==> config.mk <==
export PLATFORM = asap7
export DESIGN_NAME = video_timing_ctrl
export DESIGN_NICKNAME = d
export VERILOG_FILES = /design/src/rtl/video_timing_ctrl.sv
export SDC_FILE = /design/constraint.sdc
export NUM_CORES = 1
export LEC_CHECK = 0
export BUFFER_PORTS_ARGS = -buffer_cell BUFx2_ASAP7_75t_R
export CAP_MARGIN = 20
export CORE_ASPECT_RATIO = 0.5
export CORE_UTILIZATION = 53
export CORNER = BC
export DETAILED_ROUTE_END_ITERATION = 12
export PLACE_DENSITY = 0.8
export SLEW_MARGIN = 20
export SYNTH_ARGS = -nofsm -noshare
export SYNTH_HDL_FRONTEND = slang
export SYNTH_SLANG_ARGS = --single-unit
==> constraint.sdc <==
# times in ps, capacitances in fF
create_clock -name clk_i -period 200 [get_ports clk_i]
set_input_delay 10 -clock clk_i [delete_from_list [all_inputs] [get_ports clk_i]]
set_output_delay 10 -clock clk_i [all_outputs]
set_load 0.5 [all_outputs]
==> src/rtl/video_timing_ctrl.sv <==
// video_timing_ctrl
//   Raster scheduler for the TMDS channel encoders. The horizontal and
//   vertical position counters advance once per accepted pixel strobe.
//   Every output is registered and is loaded from the decode of the
//   current position on the same strobe that advances the counters, so
//   outputs follow a strobe by one clock. Start and stop are aligned to
//   frame boundaries, so the link only ever carries whole frames.
//
// Ports
//   clk_i      clock
//   rst_i      asynchronous active-high reset
//   rdy_i      pixel strobe; one raster position is consumed per cycle with rdy_i=1
//   en_i       run request; only sampled on strobes
//   de_o       data enable for the emitted position
//   hsync_o    horizontal sync, active level SYNC_POL
//   vsync_o    vertical sync, active level SYNC_POL, asserted for whole lines
//   x_o, y_o   emitted position
//   sof_o      emitted position is (0,0)
//   eol_o      emitted position is the last pixel of a line
//   running_o  controller is in RUN or STOP_PEND
module video_timing_ctrl #(
  parameter int H_ACTIVE = 640,
  parameter int H_FRONT  = 16,
  parameter int H_SYNC   = 96,
  parameter int H_BACK   = 48,
  parameter int V_ACTIVE = 480,
  parameter int V_FRONT  = 10,
  parameter int V_SYNC   = 2,
  parameter int V_BACK   = 33,
  parameter bit SYNC_POL = 1'b0,
  parameter int CNT_W    = 11
) (
  input  logic             clk_i,
  input  logic             rst_i,
  input  logic             rdy_i,
  input  logic             en_i,
  output logic             de_o,
  output logic             hsync_o,
  output logic             vsync_o,
  output logic [CNT_W-1:0] x_o,
  output logic [CNT_W-1:0] y_o,
  output logic             sof_o,
  output logic             eol_o,
  output logic             running_o
);

  localparam int H_TOTAL = H_ACTIVE + H_FRONT + H_SYNC + H_BACK;
  localparam int V_TOTAL = V_ACTIVE + V_FRONT + V_SYNC + V_BACK;

  localparam logic [CNT_W-1:0] H_ACT_C  = CNT_W'(H_ACTIVE);
  localparam logic [CNT_W-1:0] HS_START = CNT_W'(H_ACTIVE + H_FRONT);
  localparam logic [CNT_W-1:0] HS_END   = CNT_W'(H_ACTIVE + H_FRONT + H_SYNC);
  localparam logic [CNT_W-1:0] H_LAST   = CNT_W'(H_TOTAL - 1);
  localparam logic [CNT_W-1:0] V_ACT_C  = CNT_W'(V_ACTIVE);
  localparam logic [CNT_W-1:0] VS_START = CNT_W'(V_ACTIVE + V_FRONT);
  localparam logic [CNT_W-1:0] VS_END   = CNT_W'(V_ACTIVE + V_FRONT + V_SYNC);
  localparam logic [CNT_W-1:0] V_LAST   = CNT_W'(V_TOTAL - 1);
  localparam logic [CNT_W-1:0] CNT_ONE  = CNT_W'(1);
  localparam logic             SYNC_IDLE = ~SYNC_POL;

  typedef enum logic [1:0] {
    ST_IDLE      = 2'd0,
    ST_RUN       = 2'd1,
    ST_STOP_PEND = 2'd2
  } state_t;

  state_t           state_q, state_d;
  logic [CNT_W-1:0] hcnt_q, hcnt_d;
  logic [CNT_W-1:0] vcnt_q, vcnt_d;

  logic             de_q, de_d;
  logic             hsync_q, hsync_d;
  logic             vsync_q, vsync_d;
  logic [CNT_W-1:0] x_q, x_d;
  logic [CNT_W-1:0] y_q, y_d;
  logic             sof_q, sof_d;
  logic             eol_q, eol_d;
  logic             running_q, running_d;

  // Decode of the current counter position
  logic pos_de, pos_hs_act, pos_vs_act, pos_sof, pos_eol;
  logic h_last, v_last;
  logic load_pos, load_idle;

  always_comb begin
    pos_de     = (hcnt_q < H_ACT_C) && (vcnt_q < V_ACT_C);
    pos_hs_act = (hcnt_q >= HS_START) && (hcnt_q < HS_END);
    pos_vs_act = (vcnt_q >= VS_START) && (vcnt_q < VS_END);
    pos_sof    = (hcnt_q == '0) && (vcnt_q == '0);
    pos_eol    = (hcnt_q == H_LAST);
    h_last     = (hcnt_q == H_LAST);
    v_last     = (vcnt_q == V_LAST);
  end

  // Next state, counters and load selects
  always_comb begin
    state_d   = state_q;
    hcnt_d    = hcnt_q;
    vcnt_d    = vcnt_q;
    load_pos  = 1'b0;
    load_idle = 1'b0;

    if (rdy_i) begin
      case (state_q)
        ST_IDLE: begin
          // Counters sit at (0,0) here, so a start emits the frame origin.
          if (en_i) begin
            load_pos = 1'b1;
            state_d  = ST_RUN;
          end
        end
        ST_RUN: begin
          load_pos = 1'b1;
          state_d  = en_i ? ST_RUN : ST_STOP_PEND;
        end
        ST_STOP_PEND: begin
          // Counters at the origin while stop is pending can only mean the
          // last position of the frame has already gone out: drop to idle
          // instead of starting another frame.
          if (pos_sof) begin
            load_idle = 1'b1;
            state_d   = ST_IDLE;
          end else begin
            load_pos = 1'b1;
            state_d  = en_i ? ST_RUN : ST_STOP_PEND;
          end
        end
        default: begin
          load_idle = 1'b1;
          state_d   = ST_IDLE;
        end
      endcase
    end

    if (load_pos) begin
      if (h_last) begin
        hcnt_d = '0;
        vcnt_d = v_last ? '0 : (vcnt_q + CNT_ONE);
      end else begin
        hcnt_d = hcnt_q + CNT_ONE;
      end
    end else if (load_idle) begin
      hcnt_d = '0;
      vcnt_d = '0;
    end
  end

  // Output next values: hold unless a strobe loads a position or idle values
  always_comb begin
    de_d      = de_q;
    hsync_d   = hsync_q;
    vsync_d   = vsync_q;
    x_d       = x_q;
    y_d       = y_q;
    sof_d     = sof_q;
    eol_d     = eol_q;
    running_d = running_q;

    if (load_pos) begin
      de_d      = pos_de;
      hsync_d   = pos_hs_act ? SYNC_POL : SYNC_IDLE;
      vsync_d   = pos_vs_act ? SYNC_POL : SYNC_IDLE;
      x_d       = hcnt_q;
      y_d       = vcnt_q;
      sof_d     = pos_sof;
      eol_d     = pos_eol;
      running_d = 1'b1;
    end else if (load_idle) begin
      de_d      = 1'b0;
      hsync_d   = SYNC_IDLE;
      vsync_d   = SYNC_IDLE;
      x_d       = '0;
      y_d       = '0;
      sof_d     = 1'b0;
      eol_d     = 1'b0;
      running_d = 1'b0;
    end
  end

  always_ff @(posedge clk_i or posedge rst_i) begin
    if (rst_i) begin
      state_q   <= ST_IDLE;
      hcnt_q    <= '0;
      vcnt_q    <= '0;
      de_q      <= 1'b0;
      hsync_q   <= SYNC_IDLE;
      vsync_q   <= SYNC_IDLE;
      x_q       <= '0;
      y_q       <= '0;
      sof_q     <= 1'b0;
      eol_q     <= 1'b0;
      running_q <= 1'b0;
    end else begin
      state_q   <= state_d;
      hcnt_q    <= hcnt_d;
      vcnt_q    <= vcnt_d;
      de_q      <= de_d;
      hsync_q   <= hsync_d;
      vsync_q   <= vsync_d;
      x_q       <= x_d;
      y_q       <= y_d;
      sof_q     <= sof_d;
      eol_q     <= eol_d;
      running_q <= running_d;
    end
  end

  assign de_o      = de_q;
  assign hsync_o   = hsync_q;
  assign vsync_o   = vsync_q;
  assign x_o       = x_q;
  assign y_o       = y_q;
  assign sof_o     = sof_q;
  assign eol_o     = eol_q;
  assign running_o = running_q;

endmodule

==> results of run 1 <==
## cell families (layout without fill, tap and decap cells)
group                  after synthesis  count (layout)
flip-flops                          52              52
AND/OR/NAND/NOR                     71              71
AO/OA/AOI/OAI                       78              78
buffers and inverters               72             171
other                                1              52
## report_power, final
group,internal (µW),switching [µW]
Clock,95.5,120
Sequential,443,51.7
Combinational,280,281
Total,819,453
## metrics by stage
stage / setup slack, ps / cell area, µm²
floorplan: -13.7 / 43.1
detailed placement: -9.90 / 50.1
global placement: -6.56 / 50.1
CTS: -5.69 / 52.7
finish: -7.04 / 53.5
global route: -10.6 / 53.5
## worst paths after layout
| kind | startpoint | end | slack [ps] | cells past startpoint |
|---|---|---|---|---|
| max | hcnt_q[2] | vcnt_q[5] | -7 | 5 |
| min | rdy_i | state_q[0] | 3 | 4 |
| max reg2reg | hcnt_q[2] | vcnt_q[5] | -7 | 5 |
| min reg2reg | eol_o | eol_o | 40 | 1 |
| max in group asynchronous | rst_i | vsync_o | 146 | 6 |
| min in group asynchronous | rst_i | hsync_o | 6 | 5 |
## what timing repair did
item                                    4_1_cts  5_1_grt
endpoints found under the setup margin       23       37
resized for setup                             8       20
hold endpoints to repair                      8        0
pin swaps                                    13       14
hold buffers                                  9        0
setup buffers                                11        4
## worst max-delay path: cells and delay by family (launching register included)
kind | cells | cell delay (ps)
AO/OA/AOI/OAI | 1 | 12
buffers and inverters | 1 | 19
AND/OR/NAND/NOR | 3 | 115
flip-flops | 1 | 48
## routing by layer
metal	share of wire, %	up-vias	global-route usage (%)	routed length [µm]
M5	2.8	4	2.47	25
M6	0	0	0	0
M2	36	1767	22.1	319
M4	13	43	2.85	114
M7	0	-	0	0
M1	-	1216	-	-
M3	48	285	18.7	430
## cell type report
cell class / count / area [µm²] / share of cell area, %
inverter: 59 / 2.60 / 4.85
clock buffer: 8 / 0.831 / 1.55
sequential: 52 / 19.7 / 36.8
multi-input combinational: 149 / 17.6 / 32.9
tie: 52 / 2.27 / 4.25
timing repair buffer: 104 / 9.19 / 17.2
tap: 44 / 1.28 / 2.40
## layout by cell type, fill, tap and decap left out, drive strengths merged
cell type	n
INV	59
OR4	8
AO221	6
AO211	3
NAND2	6
OR5	2
TIEHI	52
OR3	9
AO22	22
NOR3	1
NOR2	12
OA211	3
AND4	16
AND2	4
AND3	8
OR2	3
AO32	6
AOI22	2
AND5	2
DFFASRHQN	52
OAI22	4
AOI21	1
OAI21	5
AO31	1
AO21	12
AOI211	7
OA21	6
BUF	112
## registers in the layout, summed over array words and instances, names as in the netlist, 2 cells and up
register / flops
hcnt_q: 11
y_o: 11
vcnt_q: 11
x_o: 11
state_q: 2
==> key figures, run 1 <==
Outcome
  • Outcome: finished, violations left
  • Failing checks: negative setup slack

Timing
  • Achievable clock frequency: approximately 4.8 GHz
  • Final Slew Violations: 0
  • Fin. Hold Viols: 0
  • Min Tclk post-route: ~210 ps
  • Post-route setup TNS: -60.9 ps
  • Unrepaired setup endpoints after global routing: true
  • # setup viols final: 14
  • Fin crit share: 104%
  • Layout Skew: 2.87 ps
  • Least-Margin Pin Slew: between 40 and 50 ps
  • Setup ws final: -7.04 ps
  • Hold_ws: around 3.4 ps
  • Slew margin rel.: a little under nine tenths

Synth
  • Asr flop ratio synth: 100%
  • Number of synthesized register bits: 52
  • Synth cell count leaders: INVx1, DFFASRHQNx1, AO22x1, AND4x1
  • Mapped cell area: 40.6 µm²
  • Largest cells by area after synthesis: DFFASRHQNx1, AO22x1, INVx1
  • Synth Warn #: 1
  • Post-synth top area share: between 40% and 50%
  • Avg Inst Size Synth: between 0.1 and 0.15 µm²
  • Largest family of logic cells by synthesized area: compound AO/OA/AOI/OAI gates
  • Post-synthesis adder-cell area fraction: 0%
  • Top_reg_cell synth: DFFASRHQNx1
  • Post-synthesis compound-gate area fraction: 25.1%
  • XOR/XNOR Fraction of Synth Area: 0%
  • Simple-gate area share of the yosys netlist: 17.2%
  • Netlist cell types: 33
  • Most frequent cell after synthesis: INVx1
  • Synth Instances: 274
  • Sequential fraction of the synthesis area: ~49%
  • Largest area contributor in the netlist: DFFASRHQNx1

Drt
  • Routed Antenna Nets: 0
  • Routed length per placed instance: ~1.9 µm
  • Drt pass-1 iters: 6
  • Routed WL: 890 µm
  • Starting DRT DRC Count: a little under 80
  • Post-route DRC: 0
  • Via density: about 7
  • Total number of vias: about 3,300

Clocking
  • Clk buf depth: 2
  • Clock sinks: between 50 and 60
  • H-tree depth: 2
  • Worst skew pair latency: about 44 ps
  • CTS root buf: BUFx4
  • CTS tree: built
  • Cts bufs inserted: 5
  • Clk pin slew, worst setup/hold paths: between 20 and 25 ps

Die
  • Die height: 8.19 µm
  • Core Footprint: approximately 73 µm²
  • Starting Density: about 56%
  • Die Area: approximately 120 µm²
  • Die Wd: 14.4 µm
  • FP Rows: 22
  • # IOs: 32

Critical path
  • Critical path type: flip-flop to flip-flop
  • Req. time, crit path: between 200 and 250 ps
  • Critical path cell sequence: BUFx3 > OR5x1 > OR5x2 > OR4x1 > AOI22x1
  • Critical-path maximum fanout: 7
  • WP data arrival: 239 ps
  • Worst path max stage delay: between 40 and 50 ps
  • CP Launch Type: flip-flop
  • Worst Setup End Kind: flip-flop
  • Slowest CP cell: OR5x2

Power and ir drop
  • Leak Pwr: roughly 0.027 µW
  • Final Power: 1270 µW
  • Maximum vdd drop: just under 9000 µV
  • PwrDens: about 24,000 mW/mm²

Layout
  • Area Overhead vs Synth: 31.7%
  • Inserted Diodes: 0
  • Final core utilization: 73.1%
  • Fill count: approximately 340
  • Share of layout cells above drive strength 1: between 30% and 40%
  • Post-route insts no fill: approximately 470
  • Fin nets: around 430

Global route
  • Overflow after GRT: 0
  • Global-route wire length before repair: roughly 1400 µm
  • Largest net degree at the start of global routing: 25
  • Vias in the first global route: 2,986
  • Gr usage total: 9.41%

Place
  • Dpl cells: roughly 440
  • Placer Congestion: ~0.55
  • Port buffer count: 31
  • Dpl hpwl: between 600 and 700 µm

Flow run
  • Max cap viols: 0

Hold path
  • Hold Path Class: input pin to flip-flop
Note: power is estimated with default switching activity, not from simulation.
==> run 2: changes to the inputs <==
--- a/config.mk
+++ b/config.mk
@@ -5,6 +5,7 @@
 export SDC_FILE = /design/constraint.sdc
 export NUM_CORES = 1
 export LEC_CHECK = 0
+export ABC_AREA = 0
 export BUFFER_PORTS_ARGS = -buffer_cell BUFx2_ASAP7_75t_R
 export CAP_MARGIN = 20
 export CORE_ASPECT_RATIO = 0.5
@@ -16,3 +17,4 @@
 export SYNTH_ARGS = -nofsm -noshare
 export SYNTH_HDL_FRONTEND = slang
 export SYNTH_SLANG_ARGS = --single-unit
+export TNS_END_PERCENT = 30
==> run 2 against run 1 <==
- the run still ends with negative setup slack unresolved
- count of clock-buffer cells in the layout decreased by 1
- clock power increased by 7%
- first-iteration DRC count decreased by 7.7%
- die area unchanged
- combinational power decreased by 2%
- final cell count decreased by 1.7%
- clock skew increased by 0.61 ps
==> key figures, run 2 (synthesis results as in run 1) <==
Outcome
  • Outcome: finished, violations left
  • Failing checks: negative setup slack

Timing
  • Layout Skew: ~3.5 ps
  • Fin. Hold Viols: 0
  • Hold_ws: 1.70 ps
  • Fin crit share: 102%
  • Final Slew Violations: 0
  • Min Tclk post-route: 205 ps
  • Slew margin rel.: 63.2%
  • Setup ws final: -4.72 ps
  • # setup viols final: 35
  • Achievable clock frequency: between 4 and 5 GHz
  • Post-route setup TNS: -70.6 ps
  • Unrepaired setup endpoints after global routing: true
  • Least-Margin Pin Slew: 118 ps

Clocking
  • CTS tree: built
  • Worst skew pair latency: about 46 ps
  • Cts bufs inserted: 5
  • H-tree depth: 2
  • Clk pin slew, worst setup/hold paths: about 22 ps
  • Clk buf depth: 2
  • CTS root buf: BUFx4
  • Clock sinks: 52

Die
  • Die Area: approximately 120 µm²
  • Die height: ~8 µm
  • Starting Density: between 50% and 60%
  • # IOs: 32
  • Die Wd: 14.4 µm
  • FP Rows: 22
  • Core Footprint: 73.1 µm²

Place
  • Placer Congestion: 0.563
  • Dpl cells: 430
  • Post-placement setup slack: -7.31 ps
  • Port buffer count: 31
  • Dpl hpwl: around 660 µm

Critical path
  • Critical-path maximum fanout: 11
  • Worst Setup End Kind: flip-flop
  • Critical path cell sequence: AND4x1 > AND4x2 > AO221x1 > OA211x2 > OAI22x1
  • Worst path max stage delay: 53 ps
  • Buffers and inverters on the worst path: 0
  • Critical path type: flip-flop to flip-flop
  • WP data arrival: around 250 ps
  • CP Launch Type: flip-flop
  • Slowest CP cell: DFFASRHQNx1
  • Worst path top cell family by delay: compound AO/OA/AOI/OAI gates
  • Req. time, crit path: 241 ps

Power and ir drop
  • Maximum vdd drop: ~9500 µV
  • PwrDens: roughly 24,000 mW/mm²
  • Leak Pwr: about 0.026 µW

Layout
  • Post-route insts no fill: 460
  • Fin nets: around 420
  • Commonest non-fill, non-tap cells in the layout: INVx1, DFFASRHQNx1, TIEHIx1
  • Fill count: ~370
  • Final core utilization: 72.2%
  • Inserted Diodes: 0
  • Share of layout cells above drive strength 1: about 33%
  • Area Overhead vs Synth: 30.0%
  • Commonest non-fill, non-tap cell in the layout: INVx1

Drt
  • Total number of vias: 3,284
  • Routed Antenna Nets: 0
  • Routed length per placed instance: 1.94 µm
  • Post-route DRC: 0
  • Routed WL: between 800 and 900 µm
  • Starting DRT DRC Count: 72
  • Via density: 7.14
  • Drt pass-1 iters: 3

Global route
  • Global-route wire length before repair: between 1000 and 1500 µm
  • Largest net degree at the start of global routing: 25
  • Overflow after GRT: 0
  • Gr usage total: 9.58%
  • Vias in the first global route: roughly 3,000

Hold path
  • Hold Path Class: input pin to flip-flop

Flow run
  • Max cap viols: 0
==> run 2: cell count changes in the layout (fill, tap and decap cells not counted), moves of 3 or more <==
cell and delta:
AO22x1 +5, AO22x2 -5, BUFx3 -3, BUFx2 -4, BUFx6f -3
==> run 2: routing by layer <==
metal	wire length [µm]	global-route usage, %	vias to the layer above
M7	0	0	-
M6	0	0	0
M5	21	2.32	0
M4	117	3.71	30
M3	442	19.1	268
M2	309	21.8	1786
M1	-	-	1200
==> run 2: what timing repair did <==
action                                  CTS  global route
hold buffers                              5             1
endpoints found under the setup margin   30            44
resized for setup                         7            11
endpoints found under the hold margin    15             2
setup buffers                            14             1
gates cloned                              1             0
pin swaps                                 7             6
==> run 2: worst min-delay path: stages <==
cell	delay [ps]
BUFx2	10
BUFx2	15
INVx1	10
AO21x1	16
==> run 2: cell type report <==
type	count	area, µm²	share of cell area [%]
clock buffer	7	0.816	1.55
clock inverter	1	0.0729	0.138
inverter	59	2.60	4.92
multi-input combinational	149	17.5	33.2
sequential	52	19.7	37.3
tap	44	1.28	2.43
tie	52	2.27	4.31
timing repair buffer	96	8.53	16.2
==> run 2: where the power goes <==
group | switching [µW] | total [µW] | internal, µW
Sequential | 53.9 | 497 | 443
Clock | 128 | 231 | 103
Combinational | 276 | 552 | 276
Total | 458 | 1280 | 822
==> run 2: final timing paths <==
check | from | endpoint | slack, ps | depth (start not counted)
worst max register to register | hcnt_q[3] | vcnt_q[6] | -5 | 5
min in group asynchronous | rst_i | hcnt_q[0] | 12 | 4
max in group asynchronous | rst_i | eol_o | 123 | 5
worst max-delay path | hcnt_q[3] | vcnt_q[6] | -5 | 5
worst min-delay path | rdy_i | state_q[0] | 2 | 4
worst min register to register | y_o[8] | y_o[8] | 39 | 1
==> run 2: stage by stage <==
| step | total power [µW] | area, µm² |
|---|---|---|
| finish | 1280 | 52.8 |
| global route | 1320 | 52.8 |
| CTS | 1270 | 52.4 |
| detailed placement | 1010 | 49.4 |
| global placement | 1000 | 49.4 |
| floorplan | 837 | 43.1 |
